`config.mk`:
```
export PLATFORM = asap7
export DESIGN_NAME = cordic_vectoring
export DESIGN_NICKNAME = d
export VERILOG_FILES = /design/src/rtl/cordic_pkg.sv /design/src/rtl/cordic_vec_stage.sv /design/src/rtl/cordic_vectoring.sv
export SDC_FILE = /design/constraint.sdc
export NUM_CORES = 1
export LEC_CHECK = 0
export BUFFER_PORTS_ARGS = -buffer_cell BUFx2_ASAP7_75t_R
export CORE_MARGIN = 0.5
export CORE_UTILIZATION = 50
export CORNER = BC
export CTS_BUF_LIST = BUFx2_ASAP7_75t_R BUFx4_ASAP7_75t_R BUFx8_ASAP7_75t_R
export CTS_CLUSTER_DIAMETER = 50
export DETAILED_ROUTE_END_ITERATION = 12
export PLACE_DENSITY = 0.69
export SKIP_CTS_REPAIR_TIMING = 1
export SYNTH_ARGS = -nofsm -noshare
export SYNTH_HDL_FRONTEND = slang
export SYNTH_SLANG_ARGS = --single-unit
```
`constraint.sdc`:
```
# times in ps, capacitances in fF
create_clock -name clk -period 900 [get_ports clk]
set_input_delay 45 -clock clk [delete_from_list [all_inputs] [get_ports clk]]
set_output_delay 45 -clock clk [all_outputs]
set_load 0.5 [all_outputs]
```
`src/rtl/cordic_pkg.sv`:
```
`default_nettype none
// ---------------------------------------------------------------------------
// Module   : cordic_pkg
// Brief    : Shared CORDIC constants: atan table, quadrants, gain, FSM codes.
// Revision : 1.0
// ---------------------------------------------------------------------------
package cordic_pkg;

  localparam int ANGLE_W      = 16;
  localparam int ATAN_ENTRIES = 14;

  // Q2.14 value of the 14-stage CORDIC gain, for downstream compensation
  localparam logic [15:0] CORDIC_GAIN = 16'd26980;

  localparam logic [1:0] QUAD_Q1 = 2'b00;
  localparam logic [1:0] QUAD_Q2 = 2'b01;
  localparam logic [1:0] QUAD_Q3 = 2'b10;
  localparam logic [1:0] QUAD_Q4 = 2'b11;

  localparam logic [0:0] ST_IDLE = 1'b0;
  localparam logic [0:0] ST_ITER = 1'b1;

  function automatic logic [ANGLE_W-1:0] atan_lut(input logic [3:0] idx);
    logic [ANGLE_W-1:0] val;
    case (idx)
      4'd0:    val = 16'd8192;
      4'd1:    val = 16'd4836;
      4'd2:    val = 16'd2555;
      4'd3:    val = 16'd1297;
      4'd4:    val = 16'd651;
      4'd5:    val = 16'd326;
      4'd6:    val = 16'd163;
      4'd7:    val = 16'd81;
      4'd8:    val = 16'd41;
      4'd9:    val = 16'd20;
      4'd10:   val = 16'd10;
      4'd11:   val = 16'd5;
      4'd12:   val = 16'd3;
      4'd13:   val = 16'd1;
      default: val = 16'd0;
    endcase
    return val;
  endfunction

endpackage
`default_nettype wire

```
`src/rtl/cordic_vec_stage.sv`:
```
`default_nettype none
// ---------------------------------------------------------------------------
// Module   : cordic_vec_stage
// Brief    : Combinational vectoring micro-rotation driving y toward zero.
// Revision : 1.0
// ---------------------------------------------------------------------------
module cordic_vec_stage #(
  parameter int W = 16
) (
  input  logic signed [W-1:0] x_i,
  input  logic signed [W-1:0] y_i,
  input  logic        [W-1:0] z_i,
  input  logic        [3:0]   shift_i,
  input  logic        [W-1:0] atan_i,
  output logic signed [W-1:0] x_o,
  output logic signed [W-1:0] y_o,
  output logic        [W-1:0] z_o
);

  logic signed [W-1:0] xs;
  logic signed [W-1:0] ys;

  assign xs = x_i >>> shift_i;
  assign ys = y_i >>> shift_i;

  always_comb begin
    x_o = x_i;
    y_o = y_i;
    z_o = z_i;
    if (y_i[W-1]) begin
      x_o = x_i - ys;
      y_o = y_i + xs;
      z_o = z_i - atan_i;
    end else begin
      x_o = x_i + ys;
      y_o = y_i - xs;
      z_o = z_i + atan_i;
    end
  end

endmodule
`default_nettype wire

```
`src/rtl/cordic_vectoring.sv`:
```
`default_nettype none
// ---------------------------------------------------------------------------
// Module   : cordic_vectoring
// Brief    : Iterative CORDIC vectoring: (X,Y) -> gain-scaled magnitude, phase.
// Revision : 1.0
// ---------------------------------------------------------------------------
module cordic_vectoring
  import cordic_pkg::*;
#(
  parameter int ITERATIONS = 14,
  parameter int IN_W       = 14,
  parameter int Z_W        = ANGLE_W
) (
  input  logic            clk,
  input  logic            reset,
  input  logic            start,
  input  logic [IN_W-1:0] X_in,
  input  logic [IN_W-1:0] Y_in,
  output logic            busy,
  output logic            done,
  output logic [Z_W-1:0]  mag_out,
  output logic [Z_W-1:0]  Z_out,
  output logic [1:0]      quart_out
);

  localparam int            CNT_W = 4;
  localparam logic [CNT_W-1:0] LAST = CNT_W'(ITERATIONS - 1);

  logic [0:0]            state_q, state_d;
  logic [CNT_W-1:0]      iter_q;
  logic signed [Z_W-1:0] x_q, y_q;
  logic [Z_W-1:0]        z_q;
  logic                  zero_q;
  logic                  done_q;
  logic [Z_W-1:0]        mag_q, zout_q;

  logic signed [Z_W-1:0] x_ext, y_ext, x_step, y_step;
  logic [Z_W-1:0]        z_step, atan_val;
  logic                  accept, last_iter;

  assign x_ext     = {{(Z_W-IN_W){X_in[IN_W-1]}}, X_in};
  assign y_ext     = {{(Z_W-IN_W){Y_in[IN_W-1]}}, Y_in};
  assign accept    = (state_q == ST_IDLE) && start;
  assign last_iter = (iter_q == LAST);
  assign atan_val  = Z_W'(atan_lut(iter_q));

  cordic_vec_stage #(.W(Z_W)) u_stage (
    .x_i     (x_q),
    .y_i     (y_q),
    .z_i     (z_q),
    .shift_i (iter_q),
    .atan_i  (atan_val),
    .x_o     (x_step),
    .y_o     (y_step),
    .z_o     (z_step)
  );

  always_ff @(posedge clk or posedge reset) begin
    if (reset) state_q <= ST_IDLE;
    else       state_q <= state_d;
  end

  always_comb begin
    state_d = state_q;
    case (state_q)
      ST_IDLE: if (start)     state_d = ST_ITER;
      ST_ITER: if (last_iter) state_d = ST_IDLE;
      default:                state_d = ST_IDLE;
    endcase
  end

  always_comb begin
    busy = (state_q == ST_ITER);
  end

  always_ff @(posedge clk or posedge reset) begin
    if (reset) begin
      iter_q <= '0;
      x_q    <= '0;
      y_q    <= '0;
      z_q    <= '0;
      zero_q <= 1'b0;
      done_q <= 1'b0;
      mag_q  <= '0;
      zout_q <= '0;
    end else begin
      done_q <= 1'b0;
      if (accept) begin
        iter_q <= '0;
        zero_q <= (X_in == '0) && (Y_in == '0);
        // Left half-plane: rotate by 180 deg so the micro-rotations converge
        if (X_in[IN_W-1]) begin
          x_q <= -x_ext;
          y_q <= -y_ext;
          z_q <= {1'b1, {(Z_W-1){1'b0}}};
        end else begin
          x_q <= x_ext;
          y_q <= y_ext;
          z_q <= '0;
        end
      end else if (state_q == ST_ITER) begin
        x_q    <= x_step;
        y_q    <= y_step;
        z_q    <= z_step;
        iter_q <= iter_q + 1'b1;
        if (last_iter) begin
          done_q <= 1'b1;
          mag_q  <= zero_q ? '0 : $unsigned(x_step);
          zout_q <= zero_q ? '0 : z_step;
        end
      end
    end
  end

  assign done      = done_q;
  assign mag_out   = mag_q;
  assign Z_out     = zout_q;
  assign quart_out = zout_q[Z_W-1 -: 2];

endmodule
`default_nettype wire

```
After elaboration in Yosys (flattened, before gate mapping)
Memory sizes are Yosys's and may differ from the RTL's.
Index checks and enable logic that the tools add are counted.
{ "word_totals": {"regBits": 87, "mem_bits_ro": 224, "inputBits": 31, "out_inout_bits": 36, "word_cells": 52, "memories": 1} }
{ "classes": {"add_sub_neg": 9, "n_eq_ne": 1, "shifts": 2, "muxes": 22, "bitwise_logic": 2, "reduce_logical": 6} }
{ "mem_list": {"columns": ["memory", "depth", "word_bits", "read_ports", "rd_ports_with_merged_regs", "wr", "line_no", "rtl"], "rows": [
  ["(name not given)", 16, 14, 1, 0, 0, "cordic_pkg.sv:25", "case (idx)"]
]} }
{ "op_table": {"columns": ["op", "n"], "rows": [
  ["16-bit 2-to-1 mux", 14],
  ["16-bit adder", 3],
  ["16-bit subtractor", 3],
  ["14-bit negator with 16-bit output", 2],
  ["16-bit by 4-bit >>> shifter with 16-bit output", 2],
  ["14-bit logical NOT", 2],
  ["4-bit 2-to-1 mux", 2],
  ["1-bit 2-to-1 mux", 5],
  ["4-bit by 1-bit adder with 4-bit output (second input constant)", 1],
  ["4-bit == test (second input constant)", 1],
  ["3-bit AND reduction", 1],
  ["1-bit logical AND", 2],
  ["1-bit NOT", 2],
  ["1-bit one-hot mux with 2 select lines", 1],
  ["2-bit nonzero test", 1]
]} }

Logic depth before layout (Yosys ltp)
Gate-level depths: netlist of run 1.
{ "depth": {"word_depth": 5, "depth_mapped": 23, "ltp_nobuf": 19} }

Cells and area by module
From an unflattened synthesis of run 1, not the netlist that was laid out.
{ "hier_totals": {"cells_unflattened": 1351, "area_unflattened_um2": 167.087} }
{ "modules_own_cells": {"columns": ["module", "n_inst", "cells_each", "area_each_um2", "seq_area_each_um2"], "rows": [
  ["cordic_vec_stage", 1, 833, 96.578, 0.000],
  ["cordic_vectoring", 1, 518, 70.509, 32.980]
]} }

Worst setup path before layout of run 1
No wires, ideal clock.
{ "synth_timing": {"kind": "register -> register", "startpoint": "reg y_q[15]", "endpoint": "reg zout_q[14] (netlist: Z_out[14])", "setup_time_ps": 15.7, "arrival_time_ps": 529.6, "required_ps": 884.3, "path_slack_ps": 354.8, "stages_incl_launch_ff": 23, "path_buffers": 6, "synth_period_minus_slack_ps": 545.2, "path_cell_list": "DFFASRHQNx1 -> BUFx2 -> BUFx2 -> BUFx2 -> BUFx2 -> BUFx2 -> BUFx2 -> AND3x1 -> OR3x1 -> AO21x1 -> FAx1 -> FAx1 -> FAx1 -> MAJx2 -> MAJx2 -> MAJx2 -> AO21x1 -> OA211x2 -> AO221x1 -> MAJx2 -> OA21x2 -> XNOR2x2 -> OAI22x1"} }
{ "synth_via": {"elab_chain_cells": 2} }
{ "synth_lines": {"columns": ["element", "line_no", "rtl"], "rows": [
  ["from (decl)", "cordic_vectoring.sv:31", "logic signed [Z_W-1:0] x_q, y_q;"],
  ["from (signal assigned)", "cordic_vectoring.sv:94", "y_q <= -y_ext;"],
  ["from (signal assigned)", "cordic_vectoring.sv:98", "y_q <= y_ext;"],
  ["from (signal assigned)", "cordic_vectoring.sv:103", "y_q <= y_step;"],
  ["16-bit 2-to-1 mux", "cordic_vec_stage.sv:30", "if (y_i[W-1]) begin"],
  ["16-bit 2-to-1 mux", "cordic_vectoring.sv:109", "zout_q <= zero_q ? '0 : z_step;"],
  ["to (signal assigned)", "cordic_vectoring.sv:109", null],
  ["to (decl)", "cordic_vectoring.sv:35", "logic [Z_W-1:0] mag_q, zout_q;"]
]} }
Every way passes these cells.
A chain may end at the register's enable or synchronous reset.

Worst setup path in the final report of run 1
{ "layout_timing": {"startpoint": "reg iter_q[0]", "endpoint": "reg mag_q[15] (netlist: mag_out[15])"} }
{ "layout_via": {"elab_chain_cells": 4, "word_cells_on_any_way": 7, "classes_between": "2 x add/sub; 1 x eq/ne; 1 x shift; 2 x mux; 1 x reduce/logical"} }
{ "layout_lines": {"columns": ["element", "line_no", "rtl"], "rows": [
  ["from (decl)", "cordic_vectoring.sv:30", "logic [CNT_W-1:0] iter_q;"],
  ["from (signal assigned)", "cordic_vectoring.sv:105", "iter_q <= iter_q + 1'b1;"],
  ["16-bit by 4-bit >>> shifter with 16-bit output", "cordic_vec_stage.sv:24", "assign ys = y_i >>> shift_i;"],
  ["16-bit adder or 16-bit subtractor (tied branches)", "cordic_vec_stage.sv:35, cordic_vec_stage.sv:31", null],
  ["16-bit 2-to-1 mux", "cordic_vec_stage.sv:30", null],
  ["16-bit 2-to-1 mux", "cordic_vectoring.sv:108", "mag_q <= zero_q ? '0 : $unsigned(x_step);"],
  ["to (signal assigned)", "cordic_vectoring.sv:108", null],
  ["to (decl)", "cordic_vectoring.sv:35", null]
]} }
Parallel ways exist; a longest one is shown, timed or not.

==> reports/results.txt, run 1 <==
status - finished, final reports clean
root buf cell - BUFx4
most common cell after layout, fill and taps aside - INVx1
Post-Route Utilization - 0.525
number of global-route vias before repair - 10,900
period utilization - 0.709
Die Width - 18.9 um
Worst Path Arrival - 673 ps
Clock transition at path regs - 24 ps
CTS max path bufs - 2
Min Hold Slack - 16.5 ps
syn_area_per_cell - 0.125 um^2
final setup vio count - 0
Initial DRC Count - 427
core area - 318 um^2
Synth Cell Area - 160 um^2
Die Y - 18.9 um
vias - 12,600
WL M3 - 1860 um
Most common cell on crit path - FAx1
TritonCTS clock tree - built
Boundary Pins - 67
Slew Viols, Final - 0
post-synthesis cell type count - 49
M2 wire length - 1390 um
routed wl M4 - 369 um
DRC Markers - 0
hold crit path type - in2reg
CTS Sinks - 87
starting density of the core - 0.503
most frequent cells in the layout - 112 x INVx1, 98 x AO21x1, 93 x NAND2x1
kind of cell adding the most delay to the critical path - compound AO/OA/AOI/OAI gates
Peak Freq - 1.57 GHz
row cnt - 66
worst-skew pair later-pin latency - 52 ps
CTS Buf Count - 9
global-route wire length before repair - 5680 um
Worst Skew - 5.01 ps
routed wire length per instance - 2.47 um
die area - 356 um^2
number of buffers and inverters on the critical path - 2
nets - 1,384
final setup TNS - 0 ps
largest net degree at the start of global routing - 92
Post-DP HPWL - 2720 um
H-tree Lvls - 3
ant diodes - 0
Gate Count Post-Synth - 1,274
sequential-to-total area share from yosys stat - 0.207
final hold vios - 0
share of layout cells above drive strength 1 - 0.369
area grow syn2layout - 4.34%
# port buffers - 66
Placer Congestion - 0.589
Ys Warns - 1
Critical-path top delay cell - DFFASRHQNx1
crit-path cells - INVx2 -> OA211x2 -> OA21x2 -> OR3x1 -> AND2x2 -> XNOR2x2 -> FAx1 -> INVx1 -> FAx1 -> AO21x1 -> AO22x1 -> AOI221x1 -> AND3x1 -> OA31x2 -> AOI211x1 -> XOR2x2 -> OAI22x1
CP Max Fanout - 40
DRT Wirelength - 3660 um
Startpoint Class - flop
WS Path Type - reg2reg
via/cell ratio - 8.49
fin crit period - 638 ps
GRT overflow - 0
overall routing resource usage - 0.123
Max Cap Viol - 0
endpoint class of the critical path - flop
RSZ-0062 raised after global routing - false
Max stage delay on crit path - 115 ps
worst-margin pin slew - 234 ps
ANT nets after route - 0
TritonRoute pass-1 iters - 4
synthesized flop and latch total - 87
WP data required - 935 ps
Worst slew margin - 0.268
[layer usage]
metal / vias to the layer above / part of all wire / GRT usage
M7: - / 0 / 0
M6: 0 / 0 / 0
M5: 0 / 0.011 / 0.0145
M4: 51 / 0.10 / 0.0237
M3: 787 / 0.51 / 0.254
M2: 7125 / 0.38 / 0.303
M1: 4634 / - / -
[cells by family after synthesis]
family	synth area share
compound gates	0.357
simple gates	0.217
buf+inv	0.0847
xor+xnor	0.114
flops	0.207
fa+ha+maj	0.0205
other cells	0.000274
[synthesized netlist by cell type, drive strengths merged]
master	count	share of area
AND3	46	0.025
AO222	2	0.0022
OAI21	30	0.022
AO33	2	0.0018
OA21	70	0.045
OA31	9	0.012
TIEHI	1	0.00027
NOR2	32	0.018
OR4	20	0.013
NAND2	94	0.052
AO22	23	0.019
OA222	4	0.0044
OA211	64	0.047
OR5	7	0.0051
MAJ	14	0.012
NAND3	6	0.0060
AND4	12	0.0077
OR3	49	0.027
INV	115	0.032
AOI22	10	0.0091
AOI21	24	0.018
AO21	100	0.055
FA	7	0.0089
AOI221	11	0.014
AO32	11	0.0080
OA221	1	0.0015
XOR2	18	0.018
XNOR2	95	0.096
AOI211	11	0.012
OAI22	32	0.029
NOR3	3	0.0030
AO221	37	0.034
OA22	5	0.0046
AND5	4	0.0029
AO211	4	0.0058
OR2	30	0.016
AND2	76	0.042
DFFASRHQN	87	0.21
AO31	9	0.013
BUF	99	0.053
[registers in the layout, summed over array words and instances, names as in the netlist]
name     flops
Z_out       16
busy         1
done         1
iter_q       4
mag_out     16
x_q         16
y_q         16
z_q         16
zero_q       1
[path summary, 6_finish.rpt]
| path | endpoint | slack [ps] | cells after the start | start |
|---|---|---|---|---|
| max reg2reg | mag_out[15]$_DFFE_PP0P_ | 262 | 17 | iter_q[0]$_DFFE_PP0P_ |
| max | mag_out[15]$_DFFE_PP0P_ | 262 | 17 | iter_q[0]$_DFFE_PP0P_ |
| max in group asynchronous | y_q[4]$_DFFE_PP0P_ | 777 | 3 | reset |
| min | zero_q$_DFFE_PP0P_ | 17 | 3 | Y_in[13] |
| min reg2reg | Z_out[3]$_DFFE_PP0P_ | 38 | 1 | Z_out[3]$_DFFE_PP0P_ |
| min in group asynchronous | Z_out[13]$_DFFE_PP0P_ | 18 | 2 | reset |
[worst min-delay path: cells and delay by family]
family	cells	cell delay (ps)
AND/OR/NAND/NOR	1	17
AO/OA/AOI/OAI	1	5
buffers and inverters	1	15
[through the flow]
stage / area [um^2] / cells / worst slack (ps)
after floorplan: 163 / 1360 / 355
after global routing: 167 / 1483 / 251
after CTS: 167 / 1483 / 282
after global placement: 164 / 1467 / 291
final: 167 / 1483 / 262
after detailed placement: 164 / 1467 / 285
[cell type report]
type | instances | area (um^2)
fillers | 1686 | 151
multi-input cells | 972 | 113
flip-flops and latches | 87 | 33.0
repair buffers | 74 | 5.63
inverters | 115 | 5.07
well taps | 132 | 3.85
tie cells | 87 | 3.81
clock buffers | 10 | 1.09
clock inverters | 6 | 1.04
Power of run 1 is left out: the tool's default activity adds up to more than one toggle a clock period on the data nets, which glitch-free logic cannot reach.
==> run 2, diff against run 1 <==
- ABC_AREA: not set -> 1
- clock period: 900 -> 600 ps (I/O delays scaled with it)
==> run 2 against run 1 <==
  * First-iteration DRC count down 41%
  * Count of clock-buffer cells in the layout unchanged
  * Fmax up 27%
  * Flip-flop and latch count unchanged
  * Critical endpoint is now y_q[11]$_DFFE_PP0P_
  * Setup slack worse by 160 ps
  * Utilization up 0.11 points
  * Design area up 19%
  * Largest cell class unchanged
==> reports/results.txt, run 2 <==
status - finished, final reports clean
Critical-path top delay cell - DFFASRHQNx1
Worst slew margin - 0.311 (+0.0431)
Gate Count Post-Synth - 1,706 (+34%)
Clock transition at path regs - 21 ps (-3 ps)
# port buffers - 66 (unchanged)
sequential-to-total area share from yosys stat - 0.173 (-0.0333)
Placer Congestion - 0.592 (+0.49%)
starting density of the core - 0.504 (+0.000756)
largest net degree at the start of global routing - 63 (-32%)
routed wire length per instance - 2.29 um (-7.3%)
Die Y - 20.5 um (+8.7%)
row cnt - 72 (+9.1%)
Slew Viols, Final - 0 (unchanged)
RR Startpoint - iter_q[1]$_DFFE_PP0P_
Worst Path Arrival - 539 ps (-134 ps)
number of global-route vias before repair - 13,000 (+18%)
asr flop ratio synth - 1.00 (unchanged)
Synth Cell Area - 190 um^2 (+19%)
Fillers - 2,081 (+23%)
synth top area cells - DFFASRHQNx1 17%, NAND2x1 11%, OAI21x1 11%
most common cell after layout, fill and taps aside - INVx1
global-route wire length before repair - 6880 um (+21%)
nets - 1,846 (+33%)
Initial DRC Count - 252 (-41%)
period utilization - 0.834 (+0.126)
number of buffers and inverters on the critical path - 3 (+1)
CP Max Fanout - 44 (+10%)
GRT overflow - 0 (unchanged)
synthesized flop and latch total - 87 (unchanged)
CTS Buf Count - 9 (unchanged)
Ys Warns - 1 (unchanged)
Post-synth top cells - 270 x INVx1, 242 x NAND2x1, 203 x NOR2x1
R2R setup slack - 99 ps (-163 ps)
vias - 14,500 (+15%)
share of the synthesized area in the top cell type - 0.173 (-0.0333)
Boundary Pins - 67 (unchanged)
Max stage delay on crit path - 57 ps (-58 ps)
TritonRoute pass-1 iters - 4 (unchanged)
CTS max path bufs - 2 (unchanged)
DRC Markers - 0 (unchanged)
DRT Wirelength - 4480 um (+22%)
count leader, synth - INVx1
share of layout cells above drive strength 1 - 0.167 (-0.203)
crit-path cells - BUFx6f -> NOR2x1 -> INVx1 -> AOI21x1 -> OAI21x1 -> NAND2x1 -> NOR2x2 -> NAND2x1 -> OAI21x1 -> XOR2x2 -> NAND2x1 -> NAND2x1 -> NOR2x2 -> INVx1 -> NOR2x1 -> OAI21x1 -> AND3x1 -> OAI21x1 -> AOI22x1
root buf cell - BUFx4
final setup TNS - 0 ps (unchanged)
die area - 421 um^2 (+18%)
Synth area leader - DFFASRHQNx1
post-synthesis cell type count - 47 (-4.1%)
M2 wire length - 1730 um (+25%)
Peak Freq - 2.00 GHz (+27%)
worst-skew pair later-pin latency - 56 ps (+4 ps)
final hold vios - 0 (unchanged)
overall routing resource usage - 0.131 (+0.00866)
ANT nets after route - 0 (unchanged)
TritonCTS clock tree - built
Post-DP HPWL - 3590 um (+32%)
Worst Skew - 7.28 ps (+2.27 ps)
routed wl M4 - 457 um (+24%)
via/cell ratio - 7.42 (-13%)
Die Width - 20.5 um (+8.7%)
WL M3 - 2250 um (+21%)
CTS Sinks - 87 (unchanged)
endpoint class of the critical path - flop
worst-margin pin slew - 221 ps (-13.8 ps)
Hold Path Origin - Y_in[0]
ant diodes - 0 (unchanged)
Worst Setup SP - iter_q[1]$_DFFE_PP0P_
final setup vio count - 0 (unchanged)
syn_area_per_cell - 0.112 um^2 (-11%)
Startpoint Class - flop
register area - 33.0 um^2 (unchanged)
WP data required - 639 ps (-297 ps)
fin crit period - 501 ps (-137 ps)
area occupied by multi-input gates - 136 um^2 (+21%)
area grow syn2layout - 4.41% (about the same)
WS Path Type - reg2reg
most frequent cells in the layout - 269 x INVx1, 242 x NAND2x1, 203 x NOR2x1
RSZ-0062 raised after global routing - false
kind of cell adding the most delay to the critical path - simple AND/OR/NAND/NOR gates
hold crit path type - in2reg
H-tree Lvls - 3 (unchanged)
Max Cap Viol - 0 (unchanged)
top_reg_cell synth - DFFASRHQNx1
core area - 378 um^2 (+19%)
==> run 2: per-stage QoR <==
stage	std cells	area (um^2)	setup slack [ps]	utilization	hold WS, ps
after floorplan	1792	194	167	-	36.9
after global placement	1936	196	136	0.520	39.0
after detailed placement	1936	196	132	0.520	38.7
after CTS	1952	198	128	0.525	-10.6
after global routing	1957	199	98.7	0.526	1.35
final	1957	199	99.5	0.526	5.86
==> run 2: path summary, 6_finish.rpt <==
check                                     endpoint  depth (start not counted)
setup / recovery               y_q[11]$_DFFE_PP0P_                         19
hold / removal                  y_q[0]$_DFFE_PP0P_                          3
setup reg to reg               y_q[11]$_DFFE_PP0P_                         19
hold reg to reg            mag_out[10]$_DFFE_PP0P_                          1
max in group asynchronous      y_q[15]$_DFFE_PP0P_                          5
min in group asynchronous   mag_out[3]$_DFFE_PP0P_                          4
==> run 2: cells by family after synthesis <==
logic type,share of synthesized area
AND/OR/NAND/NOR,0.334
AO/OA/AOI/OAI,0.320
buffers and inverters,0.109
flip-flops,0.173
XOR/XNOR,0.0540
adder cells (fa/ha/maj),0.00889
other,0.000230
==> run 2: final cells by class <==
type,instances,share of cell area
clock buffer,10,0.00550
clock inverter,6,0.00389
inverter,284,0.0644
multi-input combinational,1255,0.687
sequential,87,0.166
tap,144,0.0211
tie,87,0.0192
timing repair buffer,84,0.0330
==> run 2: worst min-delay path, cell delays in order <==
cell and delay [ps]:
BUFx2 13, AND3x1 14, AO221x1 15
==> run 2: metal layers <==
layer	vias to the layer above	global-route usage	share of wire
M1	5598	-	-
M2	8071	0.321	0.39
M3	795	0.269	0.50
M4	66	0.0349	0.10
M5	0	0.0120	0.0085
M6	0	0	0
M7	-	0	0
Power of run 2 is left out for the same reason.
==> run 3, diff against run 2 <==
- ABC_AREA: 1 -> 0
- clock period: 600 -> 520 ps (I/O delays scaled with it)
==> run 3 against run 2 <==
  * Clock skew fell by 2.1 ps
  * Routed wire length fell by 16%
  * Non-clock buffer count rose by 18
  * Flip-flop and latch count is the same
  * Setup slack lost 110 ps
  * The flow now finishes with violations (setup timing)
  * First-iteration DRC count up 53%
  * Critical path type unchanged
  * Critical endpoint is now x_q[15]$_DFFE_PP0P_
  * Global-route usage fell by 0.53 points
  * Fmax decreased by 5.3%
==> reports/results.txt, run 3 (synthesis gave the netlist of run 1 again) <==
status - complete, but fails checks
violated checks - setup timing
period utilization - 1.02 (+0.182)
final hold vios - 0 (unchanged)
Post-DP HPWL - 2840 um (-21%)
RSZ-0062 raised after global routing - false
Worst slew margin - 0.498 (+0.187)
routed wire length per instance - 2.49 um (+9.0%)
Die Y - 18.9 um (-8.0%)
most common cell after layout, fill and taps aside - INVx1
# port buffers - 66 (unchanged)
nets - 1,412 (-24%)
Post-Route Utilization - 0.534 (+0.00787)
R2R setup slack - -8 ps (-108 ps)
number of global-route vias before repair - 11,100 (-15%)
worst hold endpoint - x_q[11]$_DFFE_PP0P_
PnR worst setup slack - -8.48 ps (-108 ps)
Slew Viols, Final - 0 (unchanged)
CP Max Fanout - 91 (+110%)
DRC Markers - 0 (unchanged)
DRT Wirelength - 3770 um (-16%)
area grow syn2layout - 6.13%
root buf cell - BUFx4
CTS max path bufs - 2 (unchanged)
Worst Path Arrival - 565 ps (+25 ps)
starting density of the core - 0.503 (-0.000756)
GRT overflow - 0 (unchanged)
via/cell ratio - 8.43 (+14%)
vias - 12,700 (-12%)
Startpoint Class - flop
Hold Path Origin - X_in[11]
worst-margin pin slew - 161 ps (-60.0 ps)
row cnt - 66 (-8.3%)
CTS Sinks - 87 (unchanged)
Boundary Pins - 67 (unchanged)
Min-Delay Path Depth - 3 (unchanged)
Die Width - 18.9 um (-8.0%)
worst-skew pair later-pin latency - 53 ps (-3 ps)
endpoint class of the critical path - flop
TritonCTS clock tree - built
largest net degree at the start of global routing - 92 (+46%)
FF-to-FF End - x_q[15]$_DFFE_PP0P_
global-route wire length before repair - 5800 um (-16%)
WP data required - 556 ps (-83 ps)
overall routing resource usage - 0.126 (-0.00527)
CTS Buf Count - 9 (unchanged)
ant diodes - 0 (unchanged)
die area - 356 um^2 (-15%)
pre-CTS setup slack - 25.0 ps (-107 ps)
RR Startpoint - iter_q[1]$_DFFE_PP0P_
share of layout cells above drive strength 1 - 0.382 (+0.216)
final setup vio count - 8 (+8)
Peak Freq - 1.89 GHz (-5.3%)
TritonRoute pass-1 iters - 4 (unchanged)
ANT nets after route - 0 (unchanged)
most frequent cells in the layout - 112 x INVx1, 98 x AO21x1, 93 x NAND2x1
fin crit period - 528 ps (+27.9 ps)
core area - 318 um^2 (-16%)
Min Hold Slack - 2.52 ps (-3.34 ps)
Clock transition at path regs - 23 ps (+2 ps)
Worst Skew - 5.15 ps (-2.13 ps)
Initial DRC Count - 385 (+53%)
Placer Congestion - 0.596 (+0.69%)
WS Path Type - reg2reg
H-tree Lvls - 3 (unchanged)
hold crit path type - in2reg
R2R cell count - 19 (unchanged)
Max Cap Viol - 0 (unchanged)
## run 3: cell type report
type | count | area [um^2]
clock buffer | 10 | 1.09
fill | 1720 | 148
clock inverter | 6 | 1.05
inverter | 115 | 5.07
tap | 132 | 3.85
tie | 87 | 3.81
timing repair buffer | 102 | 8.47
multi-input combinational | 972 | 113
sequential | 87 | 33.0
## run 3: how the worst max path moves through the flow
stage,from,to,depth (start not counted)
2_1_floorplan,y_q[15]$_DFFE_PP0P_,Z_out[14]$_DFFE_PP0P_,22
3_3_place_gp,iter_q[1]$_DFFE_PP0P_,mag_out[13]$_DFFE_PP0P_,19
5_1_grt,iter_q[1]$_DFFE_PP0P_,x_q[15]$_DFFE_PP0P_,19
6_report,iter_q[1]$_DFFE_PP0P_,x_q[15]$_DFFE_PP0P_,19
4_1_cts,iter_q[1]$_DFFE_PP0P_,mag_out[13]$_DFFE_PP0P_,19
3_5_place_dp,iter_q[1]$_DFFE_PP0P_,mag_out[13]$_DFFE_PP0P_,19
## run 3: worst max-delay path, stage by stage, from the launching register on
cell,delay [ps]
DFFASRHQNx1,50
BUFx24,27
INVx2,16
BUFx3,25
AO21x1,26
AOI22x1,13
AO21x1,27
AND3x1,18
XNOR2x2,22
FAx1,23
INVx1,20
FAx1,27
AO21x1,21
AO22x1,25
AOI221x1,24
AND3x1,28
OA31x2,31
AOI211x1,18
XOR2x2,24
OAI22x1,11
## run 3: stage by stage
stage	std cells	setup TNS [ps]	area [um^2]
3_5_place_dp	1490	0	167
2_1_floorplan	1360	0	164
5_1_grt	1511	0	169
4_1_cts	1506	0	169
6_report	1511	-40.4	169
3_3_place_gp	1490	0	167
## run 3: metal layers
layer	vias up	track usage	wire length (um)
M1	4691	-	-
M5	0	0.0184	48
M2	7221	0.309	1440
M4	46	0.0213	370
M7	-	0	0
M3	780	0.263	1910
M6	0	0	0
Power of run 3 is left out for the same reason.
